$ cat config.mk
export PLATFORM = asap7
export DESIGN_NAME = serial_add_ctrl
export DESIGN_NICKNAME = d
export VERILOG_FILES = /design/src/rtl/serial_add_ctrl.sv
export SDC_FILE = /design/constraint.sdc
export NUM_CORES = 1
export LEC_CHECK = 0
export ABC_CLOCK_PERIOD_IN_PS = 361
export BUFFER_PORTS_ARGS = -buffer_cell BUFx3_ASAP7_75t_R
export CAP_MARGIN = 20
export CORE_ASPECT_RATIO = 2
export CORE_MARGIN = 1
export CORE_UTILIZATION = 38
export CORNER = WC
export DETAILED_ROUTE_END_ITERATION = 7
export PLACE_DENSITY_LB_ADDON = 0.15
export SKIP_LAST_GASP = 1
export SYNTH_ARGS = -nofsm -noshare
export SYNTH_HDL_FRONTEND = slang
export SYNTH_SLANG_ARGS = --single-unit
$ cat constraint.sdc
# times in ps, capacitances in fF
create_clock -name clk -period 361 [get_ports clk]
set_input_delay 18.05 -clock clk [delete_from_list [all_inputs] [get_ports clk]]
set_output_delay 18.05 -clock clk [all_outputs]
set_load 2 [all_outputs]
$ cat src/rtl/serial_add_ctrl.sv
// Bit-serial adder controller: one time-shared full adder walks the operands
// LSB first, one bit per clock, and reports sum, carry-out and signed overflow.
//
// state | meaning
// IDLE  | waiting for start; result registers hold the last result
// RUN   | one operand bit per edge through the shared full adder
// DONE  | single-cycle done pulse, then back to IDLE unconditionally

module serial_add_fa (
  input  logic a_i,
  input  logic b_i,
  input  logic c_i,
  output wire  s_o,
  output wire  c_o
);
  wire p;
  wire g;
  wire t;

  xor u_x1 (p, a_i, b_i);
  xor u_x2 (s_o, p, c_i);
  and u_a1 (g, a_i, b_i);
  and u_a2 (t, p, c_i);
  or  u_o1 (c_o, g, t);
endmodule

module serial_add_ctrl #(
  parameter int WIDTH = 8
) (
  input  logic             clk,
  input  logic             rst,
  input  logic             start,
  input  logic [WIDTH-1:0] a,
  input  logic [WIDTH-1:0] b,
  input  logic             cin,
  output logic             busy,
  output logic             done,
  output logic [WIDTH-1:0] sum,
  output logic             cout,
  output logic             ovf
);
  localparam int CW = $clog2(WIDTH + 1);
  localparam logic [CW-1:0] LAST_BIT = CW'(WIDTH - 1);

  typedef enum logic [1:0] {
    S_IDLE = 2'd0,
    S_RUN  = 2'd1,
    S_DONE = 2'd2
  } state_t;

  state_t           state_q, state_d;
  logic [WIDTH-1:0] a_q, a_d;
  logic [WIDTH-1:0] b_q, b_d;
  logic [WIDTH-1:0] sum_q, sum_d;
  logic [CW-1:0]    cnt_q, cnt_d;
  logic             carry_q, carry_d;
  logic             cout_q, cout_d;
  logic             ovf_q, ovf_d;
  wire              fa_s;
  wire              fa_c;

  // The only adder in the block; operands are presented one bit at a time.
  serial_add_fa u_fa (
    .a_i (a_q[0]),
    .b_i (b_q[0]),
    .c_i (carry_q),
    .s_o (fa_s),
    .c_o (fa_c)
  );

  // State and datapath registers; reset clears everything.
  always_ff @(posedge clk) begin
    if (rst) begin
      state_q <= S_IDLE;
      a_q     <= '0;
      b_q     <= '0;
      sum_q   <= '0;
      cnt_q   <= '0;
      carry_q <= 1'b0;
      cout_q  <= 1'b0;
      ovf_q   <= 1'b0;
    end else begin
      state_q <= state_d;
      a_q     <= a_d;
      b_q     <= b_d;
      sum_q   <= sum_d;
      cnt_q   <= cnt_d;
      carry_q <= carry_d;
      cout_q  <= cout_d;
      ovf_q   <= ovf_d;
    end
  end

  // Next-state and datapath update; everything holds unless the state acts.
  always_comb begin
    state_d = state_q;
    a_d     = a_q;
    b_d     = b_q;
    sum_d   = sum_q;
    cnt_d   = cnt_q;
    carry_d = carry_q;
    cout_d  = cout_q;
    ovf_d   = ovf_q;
    unique case (state_q)
      S_IDLE: begin
        if (start) begin
          a_d     = a;
          b_d     = b;
          carry_d = cin;
          cnt_d   = '0;
          sum_d   = '0;
          cout_d  = 1'b0;
          ovf_d   = 1'b0;
          state_d = S_RUN;
        end
      end
      S_RUN: begin
        // Sum bits enter at the MSB so that after WIDTH shifts bit 0 lands at bit 0.
        sum_d            = sum_q >> 1;
        sum_d[WIDTH-1]   = fa_s;
        a_d              = a_q >> 1;
        b_d              = b_q >> 1;
        carry_d          = fa_c;
        cnt_d            = cnt_q + CW'(1);
        if (cnt_q == LAST_BIT) begin
          // carry_q is the carry entering the top bit at this point.
          cout_d  = fa_c;
          ovf_d   = carry_q ^ fa_c;
          state_d = S_DONE;
        end
      end
      S_DONE: begin
        state_d = S_IDLE;
      end
      default: begin
        state_d = S_IDLE;
      end
    endcase
  end

  assign busy = (state_q != S_IDLE);
  assign done = (state_q == S_DONE);
  assign sum  = sum_q;
  assign cout = cout_q;
  assign ovf  = ovf_q;
endmodule

Word level (Yosys, flattened, before mapping)
Index checks and enable logic that the tools add are counted.
{ "totals": {"word_cells": 44, "register_bits": 33, "output_inout_bits": 12, "inputBits": 20} }
{ "op_classes": {"n_reduce_logical": 6, "add_sub_neg": 1, "mux": 18, "bitwise_logic": 6, "n_eq_ne": 5} }
{ "ops": {"columns": ["cell", "n"], "rows": [
  ["$pmux W8 S2", 3],
  ["$mux W8", 3],
  ["$pmux W4 S2", 1],
  ["$pmux W1 S2", 3],
  ["$add A4 B1 Y4 const B", 1],
  ["$eq A4 B3 Y1 const B", 1],
  ["$mux W1", 4],
  ["$mux W2", 2],
  ["$mux W4", 1],
  ["$ne A2 B2 Y1 const B", 2],
  ["$pmux W2 S2", 1],
  ["$reduce_and A2 Y1", 2],
  ["$reduce_bool A2 Y1", 2],
  ["$reduce_and A3 Y1", 1],
  ["$xor A1 B1 Y1", 3],
  ["$and A1 B1 Y1", 2],
  ["$eq A2 B1 Y1 const B", 1],
  ["$eq A2 B2 Y1 const B", 1],
  ["$logic_not A2 Y1", 1],
  ["$or A1 B1 Y1", 1]
]} }

Longest topological paths before layout
Gate-level depths: netlist (run 1).
{ "depth": {"ltp_word": 6, "mapped_depth": 6, "mapped_depth_nobuf": 4} }

Hierarchy
Synthesis (run 1) repeated with hierarchy kept, for this count alone.
{ "unflattened": {"cells_unflattened": 160, "area_unflattened_um2": 23.532} }
{ "modules_own_cells": {"columns": ["module", "seq_area_each_um2", "cells_per_inst", "area_per_inst_um2", "n_inst"], "rows": [
  ["serial_add_ctrl", 9.623, 157, 23.182, 1],
  ["serial_add_fa", 0.000, 3, 0.350, 1]
]} }

Worst setup path after synthesis (run 1)
No wires, ideal clock.
{ "synth_path": {"kind": "register to register", "startpoint": "register state_q[1]", "endpoint": "register ovf_q, in the netlist ovf", "n_path_buf": 1, "required_ps": 331.1, "arrival_ps": 303.3, "path_stages_with_launch": 6, "period_less_slack_ps": 333.2, "slack_ps": 27.8, "setup_time_ps": 29.9, "cell_sequence": "DFFHQNx1 BUFx4f INVx3 OR4x1 AO21x1 AOI21x1"} }
{ "synth_between": {"elab_chain_cells": 3, "word_cells_on_any_way": 7, "classes_between": "3 x eq/ne; 1 x mux; 3 x reduce/logical"} }
{ "synth_rtl": {"columns": ["item", "line_no", "text"], "rows": [
  ["start, declared", "51", "state_t state_q, state_d;"],
  ["start signal, assigned", "83", "state_q <= state_d;"],
  ["$eq A2 B1 Y1 or $logic_not A2 Y1 (tied branches)", "104", "unique case (state_q)"],
  ["$ne A2 B2 Y1 (no line) or $reduce_bool A2 Y1 (tied branches)", null, null],
  ["$reduce_and A3 Y1 (no line)", null, null],
  ["end signal, assigned", "90", "ovf_q <= ovf_d;"],
  ["end, declared", "58", "logic ovf_q, ovf_d;"]
]} }
Several ways; a longest one is shown, not always the timed one.
A chain may end at the register's enable or synchronous reset.

Worst setup path after layout (run 1)
{ "layout_path": {"startpoint": "register state_q[0]", "endpoint": "output done"} }
{ "layout_between": {"elab_chain_cells": 1} }
{ "layout_rtl": {"columns": ["item", "line_no", "text"], "rows": [
  ["$eq A2 B2 Y1", "142", "assign done = (state_q == S_DONE);"],
  ["end, declared", "37", "output logic done,"]
]} }
Every way passes these cells.

==> results.md, run 1 <==
- Area growth syn-to-layout: 19.78%
- Hold WS: 4.815 ps
- Most frequent cells in the layout: DFFHQNx1 (33), BUFx3 (33), INVx1 (28)
- Final setup fails: 0
- Top-area cell type share of the netlist area: 38.17%
- Worst hold stages: 3
- Min-Delay Path Class: primary input to flop
- Antenna Nets Post-Route: 0
- Final Hold Fails: 0
- R2R depth: 5
- Vias in the first global route: 1713
- Crit path max fanout: 13
- Worst setup path start: state_q[0]
- Area of the core: 64.91 sq um
- First-pass GRT wire length: 751 um
- Status: completed
- Share of cells above drive strength 1: 37.23%
- Crit path capture type: output pin
- Pwr/cell area: 6450 nW/um^2
- Maximum vdd drop: 3244 uV
- Crit start category: flop
- Max Clock Skew: 5.179 ps
- Antenna diode count: 0
- Period Utilization, post-route: 92.99%
- Number of distinct library cells after synthesis: 26
- Final slew viol count: 0
- Drt via density: 5.378
- DP Wirelength: 340.4 um
- Setup WS post-layout: 25.30 ps
- Clk buf depth: 2
- Setup tns final: 0 ps
- M2 wire length: 163 um
- Synth area leader: DFFHQNx1
- Die height: 13.52 um
- Wire length per cell: 1.479 um
- Average cell area after synthesis: 0.1248 sq um
- Die ar.: 104.9 sq um
- Leakage: 354.8 nW
- Routed vias: 1694
- Sequential area share after synthesis: 38.17%
- Ranking of synthesized cells by area: DFFHQNx1 (38%), OA211x2 (7.9%), NAND2x1 (6.2%), AO21x1 (5.2%), AND3x1 (4.9%)
- Cell row count: 42
- FFs w/ async S/R, synth: 0%
- Clock sink count: 33
- DP Worst Slack: 27.19 ps
- M3 WL post-DR: 252 um
- DRC: 0
- Unrepaired setup endpoints after global routing: false
- CP arrival: 318 ps
- Max-capacitance violation count: 0
- Pre-Repair DR Iteration Count: 2
- FILL cells: 366
- GRT Overall Usage: 5.805%
- TritonCTS Buffers: 5
- Syn_nets: 223
- DR iter-0 viols: 32
- Initial Util: 38.84%
- Worst hold start: rst
- Maximum clock rate: 2979 MHz
- Synth warn: 1
- Syn Inst Count: 202
- Shortest period the worst path allows: 335.7 ps
- WL M4: 34 um
- Root buf cell: BUFx4
- Routed wire length: 466 um
- R2R Setup Slk: 30 ps
- Die Width: 7.759 um
- Critical setup path kind: flop to output pin
- Num ports: 32
- GRT overflow: 0
- Routability cong.: 0.5022
- Nets@finish: 251
- Yosys reg bits: 33
- CP required: 343 ps
- # H-tree levels: 2
- Post-Synthesis Cell Area: 25.21 sq um
- Worst skew pair latency: 79 ps
- Clock Pin Slew Worst Setup and Hold Paths: 32 ps
- CTS tree: done
- Slew margin rel.: 51.04%
- Largest net degree at the start of global routing: 18
- Main synth FF type: DFFHQNx1
- R2R Path Start: state_q[1]
- Port Buffer Count: 31
- Worst-Margin Slew: 156.7 ps
[logic make-up (layout without fill, tap and decap cells)]
logic type / Yosys count / count (layout) / share of synthesized area [%]
fa+ha+maj: 1 / 1 / 0.8097
simple gates: 53 / 53 / 19.38
flops: 33 / 33 / 38.17
compound gates: 59 / 59 / 26.84
buf+inv: 56 / 85 / 14.81
[cell type report]
class	count	area, sq um	share of cell area [%]
inverter	30	1.371	4.539
timing repair buffer	47	3.907	12.94
sequential	33	9.623	31.87
clock buffer	8	0.9914	3.283
tap	84	2.449	8.112
multi-input combinational	113	11.85	39.26
[per-layer routing]
metal,GRT usage [%],up-vias,part of all wire [%]
M3,12.46,57,54
M5,2.424,0,3.2
M4,2.749,19,7.3
M7,0,-,0
M1,-,719,-
M2,10.58,899,35
M6,0,0,0
[through the flow]
step	power, mW	util (%)	std cells	cell area (sq um)
5_1_grt	0.2008	46.52	315	30.20
3_5_place_dp	0.1288	44.43	302	28.84
4_1_cts	0.1964	46.52	315	30.20
3_3_place_gp	0.1288	44.43	302	28.84
2_1_floorplan	0.1262	-	202	25.21
6_report	0.1947	46.52	315	30.20
[state kept, by name, summed over array words and instances (netlist names)]
name	count
state_q	2
cnt_q	4
cout	1
ovf	1
a_q	8
carry_q	1
sum	8
b_q	8
[cells in the mapped netlist (2+ instances only)]
| master | n |
|---|---|
| AOI21x1 | 3 |
| BUFx6f | 3 |
| AO21x1 | 15 |
| INVx1 | 28 |
| NOR2x1 | 7 |
| OAI22x1 | 8 |
| OR3x1 | 6 |
| OR4x1 | 2 |
| INVx3 | 2 |
| DFFHQNx1 | 33 |
| BUFx2 | 8 |
| OA211x2 | 17 |
| BUFx3 | 14 |
| NAND2x1 | 18 |
| OAI21x1 | 5 |
| AOI211x1 | 2 |
| OA21x2 | 8 |
| NAND2x2 | 2 |
| AND3x1 | 14 |
[report_power, final]
group / total [mW] / switching (mW) / internal (mW)
registers: 0.0940 / 0.00347 / 0.0905
clock network: 0.0688 / 0.0291 / 0.0397
logic: 0.0319 / 0.0153 / 0.0163
[path summary, 6_finish.rpt]
kind	end
worst max-delay path	done
worst min-delay path	ovf
worst max register to register	sum[6]
worst min register to register	sum[0]
[worst max-delay path: stages (launching register included)]
cell and delay, ps:
DFFHQNx1 94, BUFx2 65, AND2x2 47, BUFx3 30
[repair_timing]
action,4_1_cts,5_1_grt
setup buffers,2,0
hold buffers,3,0
resized for setup,0,0
endpoints found under the setup margin,1,0
endpoints found under the hold margin,3,0
No activity file was read; power rests on OpenSTA's default activity.
==> run 2: changes to the inputs <==
--- a/config.mk
+++ b/config.mk
@@ -5,7 +5,7 @@
 export SDC_FILE = /design/constraint.sdc
 export NUM_CORES = 1
 export LEC_CHECK = 0
-export ABC_CLOCK_PERIOD_IN_PS = 361
+export ABC_CLOCK_PERIOD_IN_PS = 380
 export BUFFER_PORTS_ARGS = -buffer_cell BUFx3_ASAP7_75t_R
 export CAP_MARGIN = 20
 export CORE_ASPECT_RATIO = 2
==> constraint.sdc (replaced) <==
# times in ps, capacitances in fF
create_clock -name clk -period 380 [get_ports clk]
set_input_delay 19 -clock clk [delete_from_list [all_inputs] [get_ports clk]]
set_output_delay 19 -clock clk [all_outputs]
set_load 2 [all_outputs]
==> results.md, run 2 (synthesis gave the netlist of run 1 again) <==
- Status: completed
- Routed wire length: 465 um (-0.21%)
- Die Width: 7.759 um (unchanged)
- Initial Util: 38.84% (unchanged)
- Final setup fails: 0 (unchanged)
- Final slew viol count: 0 (unchanged)
- Routed vias: 1692 (-0.12%)
- Maximum vdd drop: 3702 uV (+14%)
- Drt via density: 5.458 (+1.5%)
- GRT Overall Usage: 5.945% (+0.14 points)
- Root buf cell: BUFx4
- Final Util: 45.60% (-0.92 points)
- Max-capacitance violation count: 0 (unchanged)
- Wire length per cell: 1.500 um (+1.4%)
- Clk buf depth: 2 (unchanged)
- Slew margin rel.: 44.23% (-6.8 points)
- Die ar.: 104.9 sq um (unchanged)
- Crit path capture type: output pin
- Share of cells above drive strength 1: 35.84% (-1.4 points)
- TritonCTS Buffers: 5 (unchanged)
- Clock network fraction of design power: 29.5% (-5.9 points)
- DR iter-0 viols: 45 (+41%)
- Area growth syn-to-layout: 17.41%
- Vias in the first global route: 1741 (+1.6%)
- Final Hold Fails: 0 (unchanged)
- CTS tree: done
- Hold WS: 5.659 ps (+0.8438 ps)
- Worst skew pair latency: 77 ps (-2 ps)
- First-pass GRT wire length: 781 um (+4.0%)
- Setup tns final: 0 ps (unchanged)
- Clock sink count: 33 (unchanged)
- Cell row count: 42 (unchanged)
- Num ports: 32 (unchanged)
- Port Buffer Count: 31 (unchanged)
- Commonest non-fill, non-tap cell in the layout: DFFHQNx1
- Max Clock Skew: 5.023 ps (-0.1558 ps)
- Clock Pin Slew Worst Setup and Hold Paths: 32 ps (about the same)
- GRT overflow: 0 (unchanged)
- Min-Delay Path Class: primary input to flop
- Unrepaired setup endpoints after global routing: false
- Area of the core: 64.91 sq um (unchanged)
- Switching share of total power: 25.66% (+1.1 points)
- WL M4: 31 um (-8.8%)
- Worst setup path start: state_q[1]
- Dpl cells: 297 (-1.7%)
- Worst hold start: cin
- # H-tree levels: 2 (unchanged)
- CP arrival: 326 ps (+8 ps)
- Flop pwr share: 52.8% (+4.5 points)
- Pre-Repair DR Iteration Count: 2 (unchanged)
- Routability cong.: 0.5028 (+0.12%)
- Largest net degree at the start of global routing: 18 (unchanged)
- Worst-Margin Slew: 178.5 ps (+21.81 ps)
- Leakage: 341.0 nW (-3.9%)
- Critical setup path kind: flop to output pin
- Pwr/cell area: 5727 nW/um^2 (-11%)
- DP Wirelength: 339.5 um (-0.26%)
- Psw: 0.04349 mW (-9.1%)
- Maximum clock rate: 2899 MHz
- M3 WL post-DR: 255 um (+1.2%)
- Filler-free cell count of the finished design: 310 (-1.6%)
- DRC: 0 (unchanged)
- Nets@finish: 247 (-1.6%)
- Logic pwr share: 17.7% (+1.3 points)
- Crit start category: flop
- Most frequent cells in the layout: DFFHQNx1 (33), BUFx3 (32), INVx1 (28)
- Shortest period the worst path allows: 345.0 ps
- Antenna Nets Post-Route: 0 (unchanged)
- Antenna diode count: 0 (unchanged)
- Crit path max fanout: 9 (-4)
- M2 wire length: 161 um (-1.2%)
- Die height: 13.52 um (unchanged)
- R2R Path Start: state_q[1]
- CP required: 361 ps (+18 ps)
- Period Utilization, post-route: 90.78%
- Internal Pwr Total: 0.1257 mW (-14%)
## run 2: cell types whose count changed in the layout (fill, tap and decap cells not counted)
cell	delta
BUFx3	-1
BUFx10	-2
BUFx2	-3
BUFx4f	+1
## run 2: path summary, 6_finish.rpt
path              slack, ps      end  cells after the start
setup / recovery         35     busy                      3
hold / removal            6  carry_q                      4
setup reg to reg         44   b_q[6]                      4
hold reg to reg          78   sum[0]                      1
## run 2: cell type report
class,instances,area [sq um]
timing repair buffer,43,3.601
fill,362,35.31
sequential,33,9.623
tap,84,2.449
clock buffer,7,0.6998
multi-input combinational,113,11.85
inverter,30,1.371
## run 2: routing by layer
layer,global-route usage (%),vias to the layer above,share of wire [%]
M7,0,-,0
M6,0,0,0
M5,2.266,0,3.7
M4,2.304,18,6.7
M3,13.57,54,55
M2,10.49,910,35
M1,-,710,-
## run 2: power groups by stage
stage,registers (mW),logic [mW],clock network [mW]
after floorplan,0.0920,0.0279,0
after global placement,0.0926,0.0292,0
after detailed placement,0.0925,0.0294,0
after CTS,0.0896,0.0303,0.0510
after global routing,0.0898,0.0318,0.0536
final,0.0895,0.0300,0.0500
## run 2: critical path: stages, from the launching register on
cell and delay (ps):
DFFHQNx1 119, BUFx2 68, NAND2x1 26, BUFx3 34
## run 2: stage by stage
| stage | area (sq um) | setup WS (ps) | power [mW] |
|---|---|---|---|
| CTS | 29.60 | 32.19 | 0.1709 |
| global route | 29.60 | 24.59 | 0.1753 |
| floorplan | 25.21 | 46.84 | 0.1199 |
| finish | 29.60 | 35.02 | 0.1695 |
| detailed placement | 28.46 | 47.59 | 0.1219 |
| global placement | 28.46 | 50.43 | 0.1218 |
## run 2: repair_timing
action | 4_1_cts | 5_1_grt
endpoints found under the hold margin | 8 | 0
setup endpoints to repair | 0 | 0
setup buffers | 0 | 0
resized for setup | 0 | 0
hold buffers | 6 | 0
==> run 3: changes to the inputs <==
--- a/config.mk
+++ b/config.mk
@@ -8,6 +8,8 @@
 export ABC_CLOCK_PERIOD_IN_PS = 380
 export BUFFER_PORTS_ARGS = -buffer_cell BUFx3_ASAP7_75t_R
 export CAP_MARGIN = 20
+export CELL_PAD_IN_SITES_DETAIL_PLACEMENT = 1
+export CELL_PAD_IN_SITES_GLOBAL_PLACEMENT = 1
 export CORE_ASPECT_RATIO = 2
 export CORE_MARGIN = 1
 export CORE_UTILIZATION = 38
==> results.md, run 3 (synthesis gave the netlist of run 1 again) <==
- Status: completed
- GRT overflow: 0 (unchanged)
- DR iter-0 viols: 19 (-58%)
- Setup tns final: 0 ps (unchanged)
- Final slew viol count: 0 (unchanged)
- Cell row count: 42 (unchanged)
- Crit start category: flop
- Nets@finish: 246 (-0.40%)
- Crit path max fanout: 20 (+11)
- Critical path depth: 5 (+2)
- Antenna diode count: 0 (unchanged)
- R2R Path Start: state_q[1]
- Final Cell Area: 29.89 sq um (+0.99%)
- DP Wirelength: 352.6 um (+3.9%)
- Worst skew pair latency: 77 ps (about the same)
- Placement Cell Area: 28.46 sq um (unchanged)
- Maximum vdd drop: 2944 uV (-20%)
- Drt via density: 5.539 (+1.5%)
- Cell family with most CP delay: buffers and inverters
- Routed wire length: 474 um (+1.9%)
- Period Utilization, post-route: 93.45% (+2.7 points)
- Routed vias: 1717 (+1.5%)
- Num ports: 32 (unchanged)
- Vias in the first global route: 1838 (+5.6%)
- Min-Delay Path Class: primary input to flop
- Clock Pin Slew Worst Setup and Hold Paths: 31 ps (about the same)
- Maximum clock rate: 2816 MHz (-2.8%)
- Initial Util: 38.84% (unchanged)
- Total power: 0.1838 mW (+8.4%)
- Area of the core: 64.91 sq um (unchanged)
- Worst hold stages: 4 (unchanged)
- Unrepaired setup endpoints after global routing: false
- Max Clock Skew: 3.982 ps (-1.041 ps)
- R2R depth: 5 (+1)
- Dpl cells: 296 (-0.34%)
- Share of cells above drive strength 1: 35.84% (unchanged)
- Worst-Margin Slew: 170.4 ps (-8.074 ps)
- Antenna Nets Post-Route: 0 (unchanged)
- Pwr/cell area: 6150 nW/um^2 (+7.4%)
- Wire length per cell: 1.529 um (+1.9%)
- Crit path buf inv count: 2 (unchanged)
- Final Hold Fails: 0 (unchanged)
- Die height: 13.52 um (unchanged)
- Die Width: 7.759 um (unchanged)
- Filler-free cell count of the finished design: 310 (unchanged)
- # H-tree levels: 2 (unchanged)
- Crit path capture type: flop
- Area growth syn-to-layout: 18.56%
- DRC: 0 (unchanged)
- First-pass GRT wire length: 812 um (+4.0%)
- Worst setup path start: state_q[1]
- Die ar.: 104.9 sq um (unchanged)
- CP max stage delay: 104 ps (-15 ps)
- # resized after CTS: 0 (unchanged)
- CTS tree: done
- Postcts setup bufs: 0 (unchanged)
- Port Buffer Count: 31 (unchanged)
- Clk buf depth: 2 (unchanged)
- CP required: 431 ps (+70 ps)
- Leakage: 349.1 nW (+2.4%)
- GRT Overall Usage: 6.131% (+0.19 points)
- Most frequent cells in the layout: DFFHQNx1 (33), BUFx3 (32), INVx1 (28)
- Worst hold start: cin
- Slew margin rel.: 46.75% (+2.5 points)
- Max-capacitance violation count: 0 (unchanged)
- Slowest CP cell: DFFHQNx1
- Clock sink count: 33 (unchanged)
- Commonest non-fill, non-tap cell in the layout: DFFHQNx1
- Crit-path cells: BUFx6f, OAI21x1, BUFx3, NAND2x2, OAI22x1
- Final setup fails: 0 (unchanged)
- TritonCTS Buffers: 5 (unchanged)
- Largest net degree at the start of global routing: 21 (+3)
- Pre-Repair DR Iteration Count: 2 (unchanged)
- Critical setup path kind: flop to flop
- Shortest period the worst path allows: 355.1 ps (+10.12 ps)
- Root buf cell: BUFx4
- CP arrival: 407 ps (+81 ps)
- Routability cong.: 0.4941 (-1.7%)
-- run 3: per-layer routing --
metal | vias to the layer above | track usage, % | routed length, um
M7 | - | 0 | 0
M6 | 0 | 0 | 0
M5 | 0 | 2.424 | 23
M4 | 23 | 1.981 | 23
M3 | 55 | 14.10 | 260
M2 | 930 | 10.96 | 167
M1 | 709 | - | -
-- run 3: worst paths after layout --
path | end | slack, ps
min | carry_q | 10
max reg2reg | sum[2] | 25
max | sum[2] | 25
min reg2reg | sum[0] | 79
-- run 3: area by class of cell --
cell class	instances	area (sq um)
fill	443	35.02
multi-input combinational	113	11.85
sequential	33	9.623
timing repair buffer	42	3.601
tap	84	2.449
inverter	30	1.371
clock buffer	8	0.9914
-- run 3: metrics by stage --
| stage | worst slack (ps) | hold slack [ps] | utilization (%) |
|---|---|---|---|
| after floorplan | 46.84 | 39.30 | - |
| after global placement | 42.32 | 59.39 | 43.85 |
| after detailed placement | 32.15 | 60.83 | 43.85 |
| after CTS | 27.43 | 9.217 | 46.05 |
| after global routing | 14.33 | 7.987 | 46.05 |
| final | 24.90 | 9.779 | 46.05 |
-- run 3: worst register-to-register path, stage by stage (launching register included) --
cell and delay, ps:
DFFHQNx1 104, BUFx6f 54, OAI21x1 21, BUFx3 66, NAND2x2 53, OAI22x1 31
-- run 3: repair_timing --
item | in CTS | in global routing
hold buffers | 6 | 0
endpoints found under the hold margin | 8 | 0
endpoints found under the setup margin | 0 | 0
-- run 3: where the power goes --
group	switching [mW]	internal (mW)	total, mW
Sequential	0.00335	0.0860	0.0894
Combinational	0.0146	0.0154	0.0302
Clock	0.0264	0.0377	0.0641
Total	0.0444	0.139	0.184
